### src/rtl/arbiter_mux2x1_pkg.sv
// Shared definitions for the two-lane arbitrating mux: state encoding and parameter defaults.
package arb_pkg;

    typedef logic [1:0] state_t;

    // Encodings double as the one-hot grant vector.
    localparam state_t IDLE   = 2'b00;
    localparam state_t GRANT0 = 2'b01;
    localparam state_t GRANT1 = 2'b10;

    localparam int DATA_W_DEF    = 8;
    localparam int BURST_MAX_DEF = 4;
    localparam int CNT_W         = 4;

    function automatic state_t grant_of(input logic lane);
        return lane ? GRANT1 : GRANT0;
    endfunction

endpackage

### src/rtl/arbiter_mux2x1_burst_counter.sv
// Per-grant word counter: clears on grant change, counts pops, and saturates at BURST_MAX-1.
module burst_counter
    import arb_pkg::*;
#(
    parameter int BURST_MAX = BURST_MAX_DEF
) (
    input  logic clk,
    input  logic reset_L,
    input  logic clear,
    input  logic enable,
    output logic at_max
);

    localparam logic [CNT_W-1:0] LAST = CNT_W'(BURST_MAX - 1);

    logic [CNT_W-1:0] cnt_d, cnt_q;

    always_comb begin
        cnt_d = cnt_q;
        if (clear)
            cnt_d = '0;
        else if (enable && (cnt_q != LAST))
            cnt_d = cnt_q + 1'b1;
    end

    always_ff @(posedge clk or negedge reset_L) begin
        if (!reset_L)
            cnt_q <= '0;
        else
            cnt_q <= cnt_d;
    end

    assign at_max = (cnt_q == LAST);

endmodule

### src/rtl/arbiter_mux2x1.sv
// Two-lane round-robin arbiter with burst limit feeding a registered output word.
// Define ARB_STRICT_PRIO_EN for strict lane-0 priority (burst limit ignored).
module arbiter_mux2x1
    import arb_pkg::*;
#(
    parameter int DATA_W    = DATA_W_DEF,
    parameter int BURST_MAX = BURST_MAX_DEF
) (
    input  logic              clk,
    input  logic              reset_L,
    input  logic [DATA_W-1:0] In0,
    input  logic              valid0,
    output logic              pop0,
    input  logic [DATA_W-1:0] In1,
    input  logic              valid1,
    output logic              pop1,
    input  logic              out_ready,
    output logic [DATA_W-1:0] data_out,
    output logic              outValid,
    output logic [1:0]        grant
);

    state_t            state_d, state_q;
    logic              last_grant_d, last_grant_q;
    logic [DATA_W-1:0] data_out_d, data_out_q;
    logic              out_valid_d, out_valid_q;
    logic              pop_any;
    logic              at_max;
    logic              state_chg;
    logic [1:0][DATA_W-1:0] lane_data;

    assign lane_data = {In1, In0};

    // State register
    always_ff @(posedge clk or negedge reset_L) begin
        if (!reset_L) begin
            state_q      <= IDLE;
            last_grant_q <= 1'b1;
        end else begin
            state_q      <= state_d;
            last_grant_q <= last_grant_d;
        end
    end

    // Next-state logic; a stalled downstream freezes the arbiter entirely.
    always_comb begin
        state_d      = state_q;
        last_grant_d = last_grant_q;
        if (out_ready) begin
            case (state_q)
                IDLE: begin
                    if (valid0 && valid1) begin
`ifdef ARB_STRICT_PRIO_EN
                        state_d = GRANT0;
`else
                        state_d = grant_of(~last_grant_q);
`endif
                    end else if (valid0) begin
                        state_d = GRANT0;
                    end else if (valid1) begin
                        state_d = GRANT1;
                    end
                end
                GRANT0: begin
                    if (!valid0)
                        state_d = valid1 ? GRANT1 : IDLE;
`ifndef ARB_STRICT_PRIO_EN
                    else if (at_max && valid1)
                        state_d = GRANT1;
`endif
                end
                GRANT1: begin
                    if (!valid1)
                        state_d = valid0 ? GRANT0 : IDLE;
`ifdef ARB_STRICT_PRIO_EN
                    else if (valid0)
                        state_d = GRANT0;
`else
                    else if (at_max && valid0)
                        state_d = GRANT0;
`endif
                end
                default: state_d = IDLE;
            endcase
        end
        if ((state_d == GRANT0) && (state_q != GRANT0))
            last_grant_d = 1'b0;
        else if ((state_d == GRANT1) && (state_q != GRANT1))
            last_grant_d = 1'b1;
    end

    // Output logic: pops are combinational from the registered grant.
    always_comb begin
        grant       = state_q;
        pop0        = (state_q == GRANT0) && valid0 && out_ready;
        pop1        = (state_q == GRANT1) && valid1 && out_ready;
        pop_any     = pop0 | pop1;
        data_out_d  = pop_any ? lane_data[pop1] : data_out_q;
        out_valid_d = pop_any;
        state_chg   = (state_d != state_q);
    end

    always_ff @(posedge clk or negedge reset_L) begin
        if (!reset_L) begin
            data_out_q  <= '0;
            out_valid_q <= 1'b0;
        end else begin
            data_out_q  <= data_out_d;
            out_valid_q <= out_valid_d;
        end
    end

    assign data_out = data_out_q;
    assign outValid = out_valid_q;

    burst_counter #(
        .BURST_MAX (BURST_MAX)
    ) u_burst_counter (
        .clk     (clk),
        .reset_L (reset_L),
        .clear   (state_chg),
        .enable  (pop_any),
        .at_max  (at_max)
    );

`ifdef ARB_STRICT_PRIO_EN
    logic unused_at_max;
    assign unused_at_max = at_max;
`endif

endmodule
### config.mk
export PLATFORM = asap7
export DESIGN_NAME = arbiter_mux2x1
export DESIGN_NICKNAME = d
export VERILOG_FILES = /design/src/rtl/arbiter_mux2x1_pkg.sv /design/src/rtl/arbiter_mux2x1_burst_counter.sv /design/src/rtl/arbiter_mux2x1.sv
export SDC_FILE = /design/constraint.sdc
export NUM_CORES = 1
export LEC_CHECK = 0
export BUFFER_PORTS_ARGS = -buffer_cell BUFx2_ASAP7_75t_R
export CORE_MARGIN = 1.5
export CORE_UTILIZATION = 45
export CORNER = TC
export DETAILED_ROUTE_END_ITERATION = 6
export PLACE_DENSITY = 0.72
export SLEW_MARGIN = 15
export SYNTH_ARGS = -nofsm -noshare
export SYNTH_HDL_FRONTEND = slang
export SYNTH_SLANG_ARGS = --single-unit
### constraint.sdc
# times in ps, capacitances in fF
create_clock -name clk -period 360 [get_ports clk]
set_clock_uncertainty 5 [all_clocks]
set_input_delay 72 -clock clk [delete_from_list [all_inputs] [get_ports clk]]
set_output_delay 72 -clock clk [all_outputs]
set_load 2 [all_outputs]
== After elaboration in Yosys (flattened, before gate mapping) ==
Index checks and enable logic that the tools add are counted.

* Memory bits (writable): 0
* Bits in latches: 0
* Output and inout port bits: 13
* Memories kept: 0
* Bits of input ports: 21
* Register bits: 16
* Bits in read-only memories: 0
* Word-level logic and storage cells: 48

* Mux-type cells: 18
* Bitwise operators: 1
* Reductions and logical operators: 13
* Shift-type cells: 0
* Equality and inequality tests: 9
* $lt $le $gt $ge: 1
* $mul: 0
* Div/mod/pow operators: 0
* $add $sub $neg: 1

{| class="wikitable"
|+ Operator list
! operator !! count
|-
| 2-to-1 mux 2 bit || 10
|-
| 2-to-1 mux 8 bit || 2
|-
| logical AND 1 bit || 10
|-
| 2-to-1 mux 4 bit || 2
|-
| case mux 2 bit (3 select lines) || 1
|-
| adder 4 x 1 -> 4 bit, second input constant || 1
|-
| == test 2 x 1 -> 1 bit, second input constant || 2
|-
| == test 2 bit, second input constant || 2
|-
| == test 4 x 2 -> 1 bit, second input constant || 1
|-
| != test 4 x 2 -> 1 bit, second input constant || 1
|-
| nonzero test 2 bit || 2
|-
| 2-to-1 mux 1 bit || 3
|-
| logical NOT 2 bit || 1
|-
| less-than comparator 1 x 2 -> 1 bit, second input constant || 1
|-
| != test 2 x 1 -> 1 bit, second input constant || 1
|-
| != test 2 bit || 1
|-
| != test 2 bit, second input constant || 1
|-
| bitwise OR 1 bit || 1
|}

== Longest topological paths before layout ==
Gate-level depths: netlist (run 1).

* Depth after elaboration: 10
* Mapped depth: 8

== Modules after synthesis ==
Synthesis (run 1) repeated with hierarchy kept, for this count alone.

* Cell total of the unflattened synthesis: 97
* Area total of the unflattened synthesis: 13.880 µm²

{| class="wikitable"
|+ Modules (own cells, without submodules)
! module !! area each (µm²) !! seq. area each (µm²) !! cells each !! times used
|-
| arbiter_mux2x1 || 10.060 || 4.549 || 70 || 1
|-
| burst_counter || 3.820 || 1.516 || 27 || 1
|}

== Worst setup path before layout (run 1) ==
Ideal clock, no wire load.

* Path type: flip-flop to flip-flop
* From: register state_q[0], in the netlist grant[0]
* To: register u_burst_counter.cnt_q[0]
* Arrival time: 235.5 ps
* Buffers on the path: 2
* Stages on the path, launching flop included: 8
* Path slack: 99.5 ps
* Clock period less this slack: 260.5 ps
* Setup time: 20.0 ps
* Path through: DFFASRHQNx1 > BUFx6f > AND2x2 > OR5x1 > AND4x2 > BUFx6f > AOI22x1 > AND3x2

* Word-level cells in the longest chain between the ends: 7
* Elaborated cells between the ends (all ways): 21
* Classes of those cells: eq/ne: 3; mux: 10; bitwise: 1; reduce/logical: 7

{| class="wikitable"
|+ RTL lines
! item !! line !! source
|-
| from (decl) || arbiter_mux2x1.sv:23 || <nowiki>state_t state_d, state_q;</nowiki>
|-
| from (signal assigned) || arbiter_mux2x1.sv:40 || <nowiki>state_q <= state_d;</nowiki>
|-
| 2-to-1 mux 2 bit || arbiter_mux2x1.sv:60 || <nowiki>end else if (valid1) begin</nowiki>
|-
| 2-to-1 mux 2 bit || arbiter_mux2x1.sv:58 || <nowiki>end else if (valid0) begin</nowiki>
|-
| 2-to-1 mux 2 bit || arbiter_mux2x1.sv:52 || <nowiki>if (valid0 && valid1) begin</nowiki>
|-
| case mux 2 bit (3 select lines) || arbiter_mux2x1.sv:50 || <nowiki>case (state_q)</nowiki>
|-
| 2-to-1 mux 2 bit (*) || arbiter_mux2x1.sv:49 || <nowiki>if (out_ready) begin</nowiki>
|-
| named net state_d[0] || arbiter_mux2x1.sv:23 ||
|-
| != test 2 bit (*) || arbiter_mux2x1.sv:100 || <nowiki>state_chg = (state_d != state_q);</nowiki>
|-
| 2-to-1 mux 4 bit or nonzero test 2 bit (tied branches) || n/a ||
|-
| to (signal assigned) || arbiter_mux2x1_burst_counter.sv:30 || <nowiki>cnt_q <= cnt_d;</nowiki>
|-
| to (decl) || arbiter_mux2x1_burst_counter.sv:16 || <nowiki>logic [CNT_W-1:0] cnt_d, cnt_q;</nowiki>
|}

Mark *: on every way through the listed nets, which the timed path passes. The rest lies on a longest branch.
A chain may end at the register's enable or synchronous reset.

== Worst setup path in the final report (run 1) ==
* From: register state_q[0], in the netlist grant[0]
* To: output pop1

* Word-level cells in the longest chain between the ends: 3

{| class="wikitable"
|+ RTL lines
! item !! line !! source
|-
| == test 2 bit || arbiter_mux2x1.sv:96 || <nowiki>pop1 = (state_q == GRANT1) && valid1 && out_ready;</nowiki>
|-
| logical AND 1 bit (2 in series) || arbiter_mux2x1.sv:96 ||
|-
| to (decl) || arbiter_mux2x1.sv:16 || <nowiki>output logic pop1,</nowiki>
|}

Every way passes these cells.

==> results of run 1 <==
## critical path: cells and delay by family, from the launching register on
family	cells	cell delay [ps]
DFF	1	98
and+or+nand+nor	2	56
buffers and inverters	2	51
## layer usage
| layer | global-route usage (%) | share of wire, % | vias up |
|---|---|---|---|
| M4 | 2.04 | 8.9 | 35 |
| M3 | 10.3 | 52 | 90 |
| M5 | 1.91 | 7.5 | 0 |
| M1 | - | - | 431 |
| M2 | 9.97 | 31 | 604 |
| M6 | 0 | 0 | 0 |
| M7 | 0 | 0 | - |
## layout make-up
type / instances / area [um^2] / share of cell area, %
Clock buffer: 3 / 0.219 / 1.20
Multi-Input combinational cell: 59 / 6.56 / 36.1
Tap cell: 40 / 1.17 / 6.42
Timing Repair Buffer: 35 / 2.58 / 14.2
Sequential cell: 16 / 6.07 / 33.4
Tie cell: 16 / 0.700 / 3.85
Inverter: 19 / 0.875 / 4.82
## per-stage QoR
stage                     power, W  hold slack, ps
after global placement    0.000186            61.1
after detailed placement  0.000187            61.1
after global routing      0.000217            25.5
final                     0.000208            23.9
after CTS                 0.000210            25.9
after floorplan           0.000164            40.3
## registers in the layout, indices dropped and copies added (netlist names)
signal	count
data_out	8
grant	2
last_grant_q	1
outValid	1
u_burst_counter.cnt_q	4
## cells in the final DEF, fill, tap and decap left out, drive strengths merged
cell type  instances
XOR2               1
AO21               3
INV               19
XNOR2              1
NAND2              5
AO221              8
OR5                1
AO22               1
OR2                2
AND3              15
OR3                3
OR4                2
TIEHI             16
AOI22              3
AND4               1
OA21               1
DFFASRHQN         16
OA211              3
AO211              1
OAI21              1
AND2               4
BUF               38
AO222              1
NOR2               2
## power groups by stage
stage | clock, W | combinational, W | sequential (W)
2_1_floorplan | 0 | 0.0000841 | 0.0000798
3_3_place_gp | 0 | 0.000101 | 0.0000853
3_5_place_dp | 0 | 0.000101 | 0.0000856
4_1_cts | 0.0000238 | 0.000102 | 0.0000841
5_1_grt | 0.0000257 | 0.000107 | 0.0000851
6_report | 0.0000232 | 0.000101 | 0.0000841
## path summary, 6_finish.rpt
path | endpoint | slack (ps) | from
worst max register to register | u_burst_counter.cnt_q[3] | 64 | grant[0]
worst min-delay path | data_out[1] | 24 | reset_L
worst max-delay path | pop1 | 34 | grant[0]
worst min register to register | last_grant_q | 61 | last_grant_q
max in group asynchronous | last_grant_q | 278 | reset_L
min in group clk | data_out[1] | 44 | In0[1]
## cell families (layout without fill, tap and decap cells)
kind of cell    Yosys count  after routing  synth area share [%]
simple gates             35             35                  22.6
xor+xnor                  2              2                  2.22
buf+inv                  26             57                  12.1
other cells               1             16                 0.303
flops                    16             16                  42.1
compound gates           22             22                  20.6
==> out/results.tsv, run 1 <==
stage	metric	value	unit
outcome	status	finished clean	
timing	RSZ-0062 raised after global routing	no	
global_route	first-pass GRT wire length	497	um
synth	top post-synthesis cells by count	16 x DFFASRHQNx1, 16 x INVx1, 11 x AND3x1	
placement	pre-CTS WS	59.4	ps
job	Max Cap Viol	0	
detailed_routing	violation count after the first detailed-routing iteration	56	
timing	final setup fails	0	
synth	post-synthesis sequential area ratio	42.1	%
global_route	largest net degree at the start of global routing	17	
worst_setup_path	Crit path largest cell delay	98	ps
detailed_routing	drt first pass iters	4	
placement	placed cell count	185	
final_layout	Antenna Cells	0	
worst_setup_path	Slowest-stage cell, CP	DFFASRHQNx1	
clock_network	H-Tree Depth	1	
timing	Slew headroom	70.9	%
final_layout	post-route cell area	18.2	um^2
clock_network	postcts setup bufs	0	
detailed_routing	DRT M2 WL	91	um
synth	Post-synth ARST share	100	%
timing	FMAX	3070	MHz
clock_network	CTS tree	built	
clock_network	post-cts hold buffer count	0	
worst_setup_path	worst path cell trace	NAND2x2 -> OR3x1 -> INVx2 -> BUFx2	
timing	Tcrit/Tclk final	90.6	%
detailed_routing	WL/cell	1.56	um
detailed_routing	M3 wire len	153	um
synth	predominant post-synthesis flop cell	DFFASRHQNx1	
worst_setup_path	crit start category	register	
detailed_routing	Final ANT Viol Nets	0	
final_layout	Layout Utilization	59.9	%
global_route	gr ovfl total	0	
power	switching power	0.0000776	W
worst_setup_path	CP arrival	249	ps
timing	Final Critical Period	326	ps
synth	top cell type's share of synthesized area	42.1	%
clock_network	Longest Clk Path Bufs	2	
worst_setup_path	Critical Path End Type	primary output	
detailed_routing	via count	1160	
hold_path	hold crit path type	primary input to asynchronous set/reset pin	
floorplanning	Row Count	20	
floorplanning	die area	75.0	um^2
floorplanning	core area	30.3	um^2
clock_network	clk slew on worst S/H paths	26	ps
floorplanning	die height	8.66	um
timing	fin. max-slew vios	0	
placement	Post-DP HPWL	246	um
timing	Final Hold Vio Count	0	
placement	Routability Congestion	0.517	
synth	synthesis-stage register bit count	16	
synth	synth warn	1	
detailed_routing	DRT Wirelength	293	um
timing	final worst slack	33.9	ps
power	Leakage	12.0	nW
global_route	vias in the first global route	1090	
synth	mapped cell area	14.4	um^2
timing	Tightest Pin Transition	93.1	ps
worst_setup_path	FF-to-FF path depth	6	
synth	Mapped Cells	102	
floorplanning	Chip Width	8.66	um
synth	Netlist cell types	28	
detailed_routing	DRC viols	0	
final_layout	post-route insts no fill	188	
detailed_routing	DR WL M4	26	um
floorplanning	Initial Util	47.5	%
worst_setup_path	CP Max Fanout	11	
power	fraction of power consumed by sequential logic	40.4	%
power	clock network power share	11.2	%
detailed_routing	via/cell ratio	6.17	
clock_network	Num CTS Buffers	3	
final_layout	P&R area growth vs syn	26.0	%
power	Peak VDD IR	6.66	mV
floorplanning	I/O pin cnt	34	
timing	Final TNS setup	0	ps
synth	synthesized area per cell	0.141	um^2
synth	cell taking the most area after synthesis	DFFASRHQNx1	
power	Switching Share	37.3	%
placement	port bufs	33	
clock_network	Worst-Skew Late Latency	42	ps
final_layout	fillcell total	154	
clock_network	# clock sinks	16	
final_layout	Nets	171	
final_layout	fraction of layout cells with a size suffix above 1	41.2	%
power	combinational share of power	48.5	%
synth	ranking of synthesized cells by area	DFFASRHQNx1 42%, AO221x1 8.1%, AND3x1 6.7%, BUFx6f 5.1%, INVx1 4.9%	
clock_network	CTS Root Cell	BUFx2	
power	PwrDens	11500	nW/um^2
worst_setup_path	required time of the critical path	283	ps
global_route	gr usage total	4.99	%
worst_setup_path	Crit Path Category	register to primary output	
clock_network	Resize count post-CTS	0	
power	P_int	0.000131	W
placement	Post-DP Area	17.9	um^2
Note: power is estimated with default switching activity, not from simulation.
==> run 2, diff against run 1 <==
Settings changed: CORE_UTILIZATION 45 to 47, CTS_CLUSTER_DIAMETER set to 25, PLACE_DENSITY 0.72 to 0.77.
Clock period 360 ps to 293 ps, I/O delays scaled along.
==> run 2 against run 1 <==
  * Die area shrank 2.8%
  * Combinational power up 38%
  * Routed wire length grew 6.5%
  * Sequential share of layout area decreased by 1.8 points
  * Critical path depth stayed put
  * Largest cell class unchanged
==> out/results.tsv, run 2 (synthesized netlist as in run 1, its figures left out) <==
stage	metric	value	unit	change
clock_network	Num CTS Buffers	3		unchanged
floorplanning	core area	29.7	um^2	-1.9%
placement	pre-CTS WS	20.2	ps	-39.3 ps
floorplanning	die area	72.9	um^2	-2.8%
power	Peak VDD IR	9.14	mV	+37%
global_route	M4 global-route usage	1.46	%	-0.58 points
worst_setup_path	Critical Path End Type	primary output		
final_layout	post-route insts no fill	200		+6.4%
global_route	first-pass GRT wire length	476	um	-4.2%
job	Max Cap Viol	0		unchanged
worst_setup_path	CP Max Fanout	5		-6
worst_setup_path	CP arrival	221	ps	-28 ps
final_layout	most common cell after layout, fill and taps aside	BUFx2		
timing	FMAX	3510	MHz	
clock_network	CTS Root Cell	BUFx2		
clock_network	post-cts hold buffer count	0		unchanged
floorplanning	I/O pin cnt	34		unchanged
clock_network	clk slew on worst S/H paths	28	ps	about the same
final_layout	Antenna Cells	0		unchanged
detailed_routing	DRT Wirelength	312	um	+6.5%
final_layout	fraction of layout cells with a size suffix above 1	45.6	%	+4.4 points
global_route	gr usage total	5.25	%	+0.26 points
clock_network	Longest Clk Path Bufs	2		unchanged
floorplanning	Row Count	20		unchanged
floorplanning	Chip Width	8.54	um	-1.4%
power	Leakage	13.8	nW	+15%
timing	Slew headroom	78.9	%	+8.0 points
floorplanning	Initial Util	48.5	%	+0.93 points
worst_setup_path	crit start category	register		
final_layout	Nets	183		+7.0%
detailed_routing	via count	1205		+3.9%
global_route	largest net degree at the start of global routing	17		unchanged
placement	Post-DP Area	18.6	um^2	+3.4%
clock_network	Resize count post-CTS	0		unchanged
global_route	layer with the highest usage	M3		
placement	port bufs	33		unchanged
timing	RSZ-0062 raised after global routing	no		
global_route	M2 track utilization from global routing	10.1	%	+0.10 points
placement	Routability Congestion	0.527		+2.1%
worst_setup_path	Crit Path Category	register to primary output		
floorplanning	die height	8.54	um	-1.4%
timing	Tightest Pin Transition	67.6	ps	-25.5 ps
timing	fin. max-slew vios	0		unchanged
timing	final setup fails	0		unchanged
global_route	gr ovfl total	0		unchanged
hold_path	hold crit path type	primary input to asynchronous set/reset pin		
power	PwrDens	13900	nW/um^2	+21%
final_layout	post-route cell area	19.2	um^2	+5.8%
clock_network	CTS tree	built		
final_layout	Largest register FFs	8		unchanged
detailed_routing	WL/cell	1.56	um	about the same
detailed_routing	via/cell ratio	6.03		-2.4%
placement	Post-DP HPWL	258	um	+4.6%
timing	Tcrit/Tclk final	97.3	%	
detailed_routing	violation count after the first detailed-routing iteration	45		-20%
timing	Final Critical Period	285	ps	
detailed_routing	DRC viols	0		unchanged
placement	placed cell count	192		+3.8%
global_route	vias in the first global route	1141		+4.7%
global_route	M3 usage	10.6	%	+0.25 points
worst_setup_path	required time of the critical path	229	ps	-54 ps
final_layout	commonest non-fill, non-tap cells in the layout	36 x BUFx2, 16 x INVx1, 16 x DFFASRHQNx1, 16 x TIEHIx1, 14 x BUFx3		
outcome	status	finished clean		
clock_network	H-Tree Depth	1		unchanged
detailed_routing	Final ANT Viol Nets	0		unchanged
final_layout	P&R area growth vs syn	33.3	%	
timing	final worst slack	7.99	ps	-25.9 ps
detailed_routing	drt first pass iters	4		unchanged
clock_network	Worst-Skew Late Latency	43	ps	about the same
timing	Final Hold Vio Count	0		unchanged
clock_network	# clock sinks	16		unchanged
run 2: final cells by class:
type	instances	area, um^2
Clock buffer	3	0.219
Tap cell	40	1.17
Multi-Input combinational cell	59	6.56
Fill cell	154	10.5
Timing Repair Buffer	47	3.63
Inverter	19	0.875
Sequential cell	16	6.07
Tie cell	16	0.700
run 2: final timing paths:
check | startpoint | endpoint | slack (ps) | depth (start not counted)
setup / recovery | grant[0] | pop0 | 8 | 4
hold / removal | reset_L | data_out[1] | 10 | 1
setup reg to reg | u_burst_counter.cnt_q[0] | u_burst_counter.cnt_q[3] | 18 | 5
hold reg to reg | last_grant_q | last_grant_q | 60 | 1
max in group asynchronous | reset_L | last_grant_q | 230 | 1
min in group clk | In0[1] | data_out[1] | 30 | 2
run 2: stage by stage:
step                      TNS (ps)  hold slack, ps  power (W)  utilization [%]
after detailed placement         0            60.9   0.000235             62.4
after global routing             0            10.7   0.000278             64.6
after global placement           0            60.1   0.000233             62.4
after floorplan                  0            26.9   0.000201                -
final                            0            10.4   0.000267             64.6
after CTS                   -0.137            11.5   0.000264             63.1
run 2: metal layers:
metal  wire length [um]  part of all wire (%)  up-vias
M1                    -                     -      455
M2                   99                    32      628
M3                  151                    48       89
M4                   22                   7.1       33
M5                   38                    12        0
M6                    0                     0        0
M7                    0                     0        -
run 2: what timing repair did:
action / CTS / global route
setup buffers: 1 / 5
setup endpoints to repair: 1 / 2
pin swaps: 1 / 1
endpoints found under the hold margin: 0 / 0
run 2: critical path, stage by stage (launching register included):
cell	delay [ps]
DFFASRHQNx1	72
BUFx3	31
OR3x1	41
INVx2	12
BUFx2	22
run 2: power by group:
part	leakage (nW)	internal, W	switching, W
Combinational	11.0	0.0000710	0.0000680
Clock	0.205	0.0000107	0.0000191
Sequential	2.60	0.0000872	0.0000115
==> run 3, diff against run 2 <==
Settings changed: CORE_UTILIZATION 47 to 55, PLACE_DENSITY 0.77 to 0.85.
Clock period 293 ps to 355 ps, I/O delays scaled along.
==> run 3 against run 2 <==
  * Highest routed layer unchanged
  * Clock-buffer cell count rose by 1
  * Final cell count fell by 7.5%
  * Clock power rose by 17%
  * Utilization rose by 9.3 points
  * Power fell by 16%
  * Routed wire length rose by 1.9%
  * Sequential power fell by 13%
  * Worst setup slack improved by 15 ps
  * Non-clock buffer count fell by 12
==> out/results.tsv, run 3 (synthesized netlist as in run 1, its figures left out) <==
stage	metric	value	unit	change
detailed_routing	DRC viols	0		unchanged
detailed_routing	via count	1171		-2.8%
worst_setup_path	Crit path largest cell delay	100	ps	+27 ps
clock_network	CTS Root Cell	BUFx2		
clock_network	Num CTS Buffers	3		unchanged
power	PwrDens	12300	nW/um^2	-12%
worst_setup_path	CP Max Fanout	11		+6
final_layout	fraction of layout cells with a size suffix above 1	41.6	%	-4.0 points
detailed_routing	DRT M2 WL	101	um	+2.0%
power	Peak VDD IR	6.02	mV	-34%
clock_network	CTS tree	built		
floorplanning	die height	8.12	um	-4.9%
floorplanning	Chip Width	8.12	um	-4.9%
timing	Tcrit/Tclk final	93.6	%	
detailed_routing	DRT Wirelength	318	um	+1.9%
worst_setup_path	worst path cell trace	NAND2x2 -> OR3x1 -> INVx2 -> BUFx2		
timing	FMAX	3010	MHz	
detailed_routing	M3 wire len	163	um	+7.9%
timing	fin. max-slew vios	0		unchanged
clock_network	postcts setup bufs	0		-1
clock_network	# clock sinks	16		unchanged
final_layout	Storage cell area	6.07	um^2	unchanged
final_layout	Nets	171		-6.6%
worst_setup_path	Critical Path End Type	primary output		
detailed_routing	via/cell ratio	6.33		+5.1%
timing	Final TNS setup	0	ps	unchanged
timing	Final Critical Period	332	ps	
worst_setup_path	Crit Path Category	register to primary output		
clock_network	Longest Clk Path Bufs	2		unchanged
detailed_routing	violation count after the first detailed-routing iteration	49		+8.9%
hold_path	hold crit path type	primary input to asynchronous set/reset pin		
timing	Tightest Pin Transition	95.4	ps	+27.9 ps
final_layout	P&R area growth vs syn	26.4	%	
global_route	gr ovfl total	0		unchanged
global_route	vias in the first global route	1146		+0.44%
clock_network	Resize count post-CTS	0		unchanged
final_layout	Largest register FFs	8		unchanged
floorplanning	core area	24.7	um^2	-17%
worst_setup_path	required time of the critical path	279	ps	+50 ps
global_route	first-pass GRT wire length	529	um	+11%
clock_network	Worst-Skew Late Latency	44	ps	about the same
timing	Final Hold Vio Count	0		unchanged
placement	port bufs	33		unchanged
power	Leakage	12.2	nW	-11%
placement	Post-DP HPWL	248	um	-3.7%
global_route	largest net degree at the start of global routing	17		unchanged
outcome	status	finished clean		
detailed_routing	drt first pass iters	4		unchanged
detailed_routing	WL/cell	1.72	um	+10%
worst_setup_path	CP arrival	256	ps	+35 ps
job	Max Cap Viol	0		unchanged
timing	Slew headroom	70.2	%	-8.7 points
worst_setup_path	Slowest-stage cell, CP	DFFASRHQNx1		
placement	Routability Congestion	0.566		+7.4%
clock_network	post-cts hold buffer count	0		unchanged
clock_network	clk slew on worst S/H paths	29	ps	+2 ps
floorplanning	Row Count	18		-10%
clock_network	H-Tree Depth	1		unchanged
worst_setup_path	crit start category	register		
final_layout	commonest non-fill, non-tap cells in the layout	36 x BUFx2, 16 x INVx1, 16 x DFFASRHQNx1, 16 x TIEHIx1, 11 x AND3x1		
timing	RSZ-0062 raised after global routing	no		
floorplanning	die area	65.9	um^2	-9.6%
floorplanning	Initial Util	58.5	%	+10 points
final_layout	fillcell total	117		-24%
detailed_routing	Final ANT Viol Nets	0		unchanged
final_layout	most common cell after layout, fill and taps aside	BUFx2		
floorplanning	I/O pin cnt	34		unchanged
timing	final hold slack	21.7	ps	+11.3 ps
final_layout	area of the multi-input gates	6.56	um^2	unchanged
detailed_routing	DR WL M4	27	um	+23%
final_layout	Antenna Cells	0		unchanged
timing	final setup fails	0		unchanged
global_route	gr usage total	6.03	%	+0.78 points
[run 3: changes by cell type in the layout (fill, tap and decap cells not counted), sizes merged]
cell	before	now
BUF	50	39
[run 3: worst paths after layout]
check	from	to	slack, ps	cells past startpoint
hold / removal	reset_L	data_out[7]	22	1
setup / recovery	grant[0]	pop1	23	4
min in group clk	In0[2]	data_out[2]	42	2
setup reg to reg	grant[0]	u_burst_counter.cnt_q[1]	53	6
max in group asynchronous	reset_L	last_grant_q	277	1
hold reg to reg	last_grant_q	last_grant_q	61	1
[run 3: routing by layer]
metal,global-route usage [%],part of all wire (%),vias to the layer above
M3,12.3,51,119
M1,-,-,432
M5,3.25,8.2,0
M2,12.3,32,590
M6,0,0,0
M4,1.48,8.5,30
M7,0,0,-
[run 3: metrics by stage]
stage	std cells	power [W]	setup WS, ps	utilization (%)	cell area, um^2
detailed placement	181	0.000190	60.4	72.3	17.8
finish	185	0.000224	22.8	73.9	18.2
global placement	181	0.000188	63.7	72.3	17.8
global route	185	0.000232	12.8	73.9	18.2
floorplan	117	0.000166	94.5	-	15.1
CTS	185	0.000224	24.2	73.9	18.2
[run 3: final cells by class]
type	instances	area share [%]
tie cells	16	3.84
clock buffers	4	2.16
flip-flops and latches	16	33.3
multi-input cells	59	36.0
inverters	19	4.80
repair buffers	35	14.2
well taps	36	5.76
[run 3: report_power, final]
part	internal [W]	switching, W
registers	0.0000719	0.0000136
clock network	0.0000181	0.0000168
logic	0.0000517	0.0000516
[run 3: worst max-delay path, delay by kind of cell, from the launching register on]
family	cells	cell delay, ps
AND/OR/NAND/NOR	2	62
flip-flops	1	100
buffers and inverters	2	49
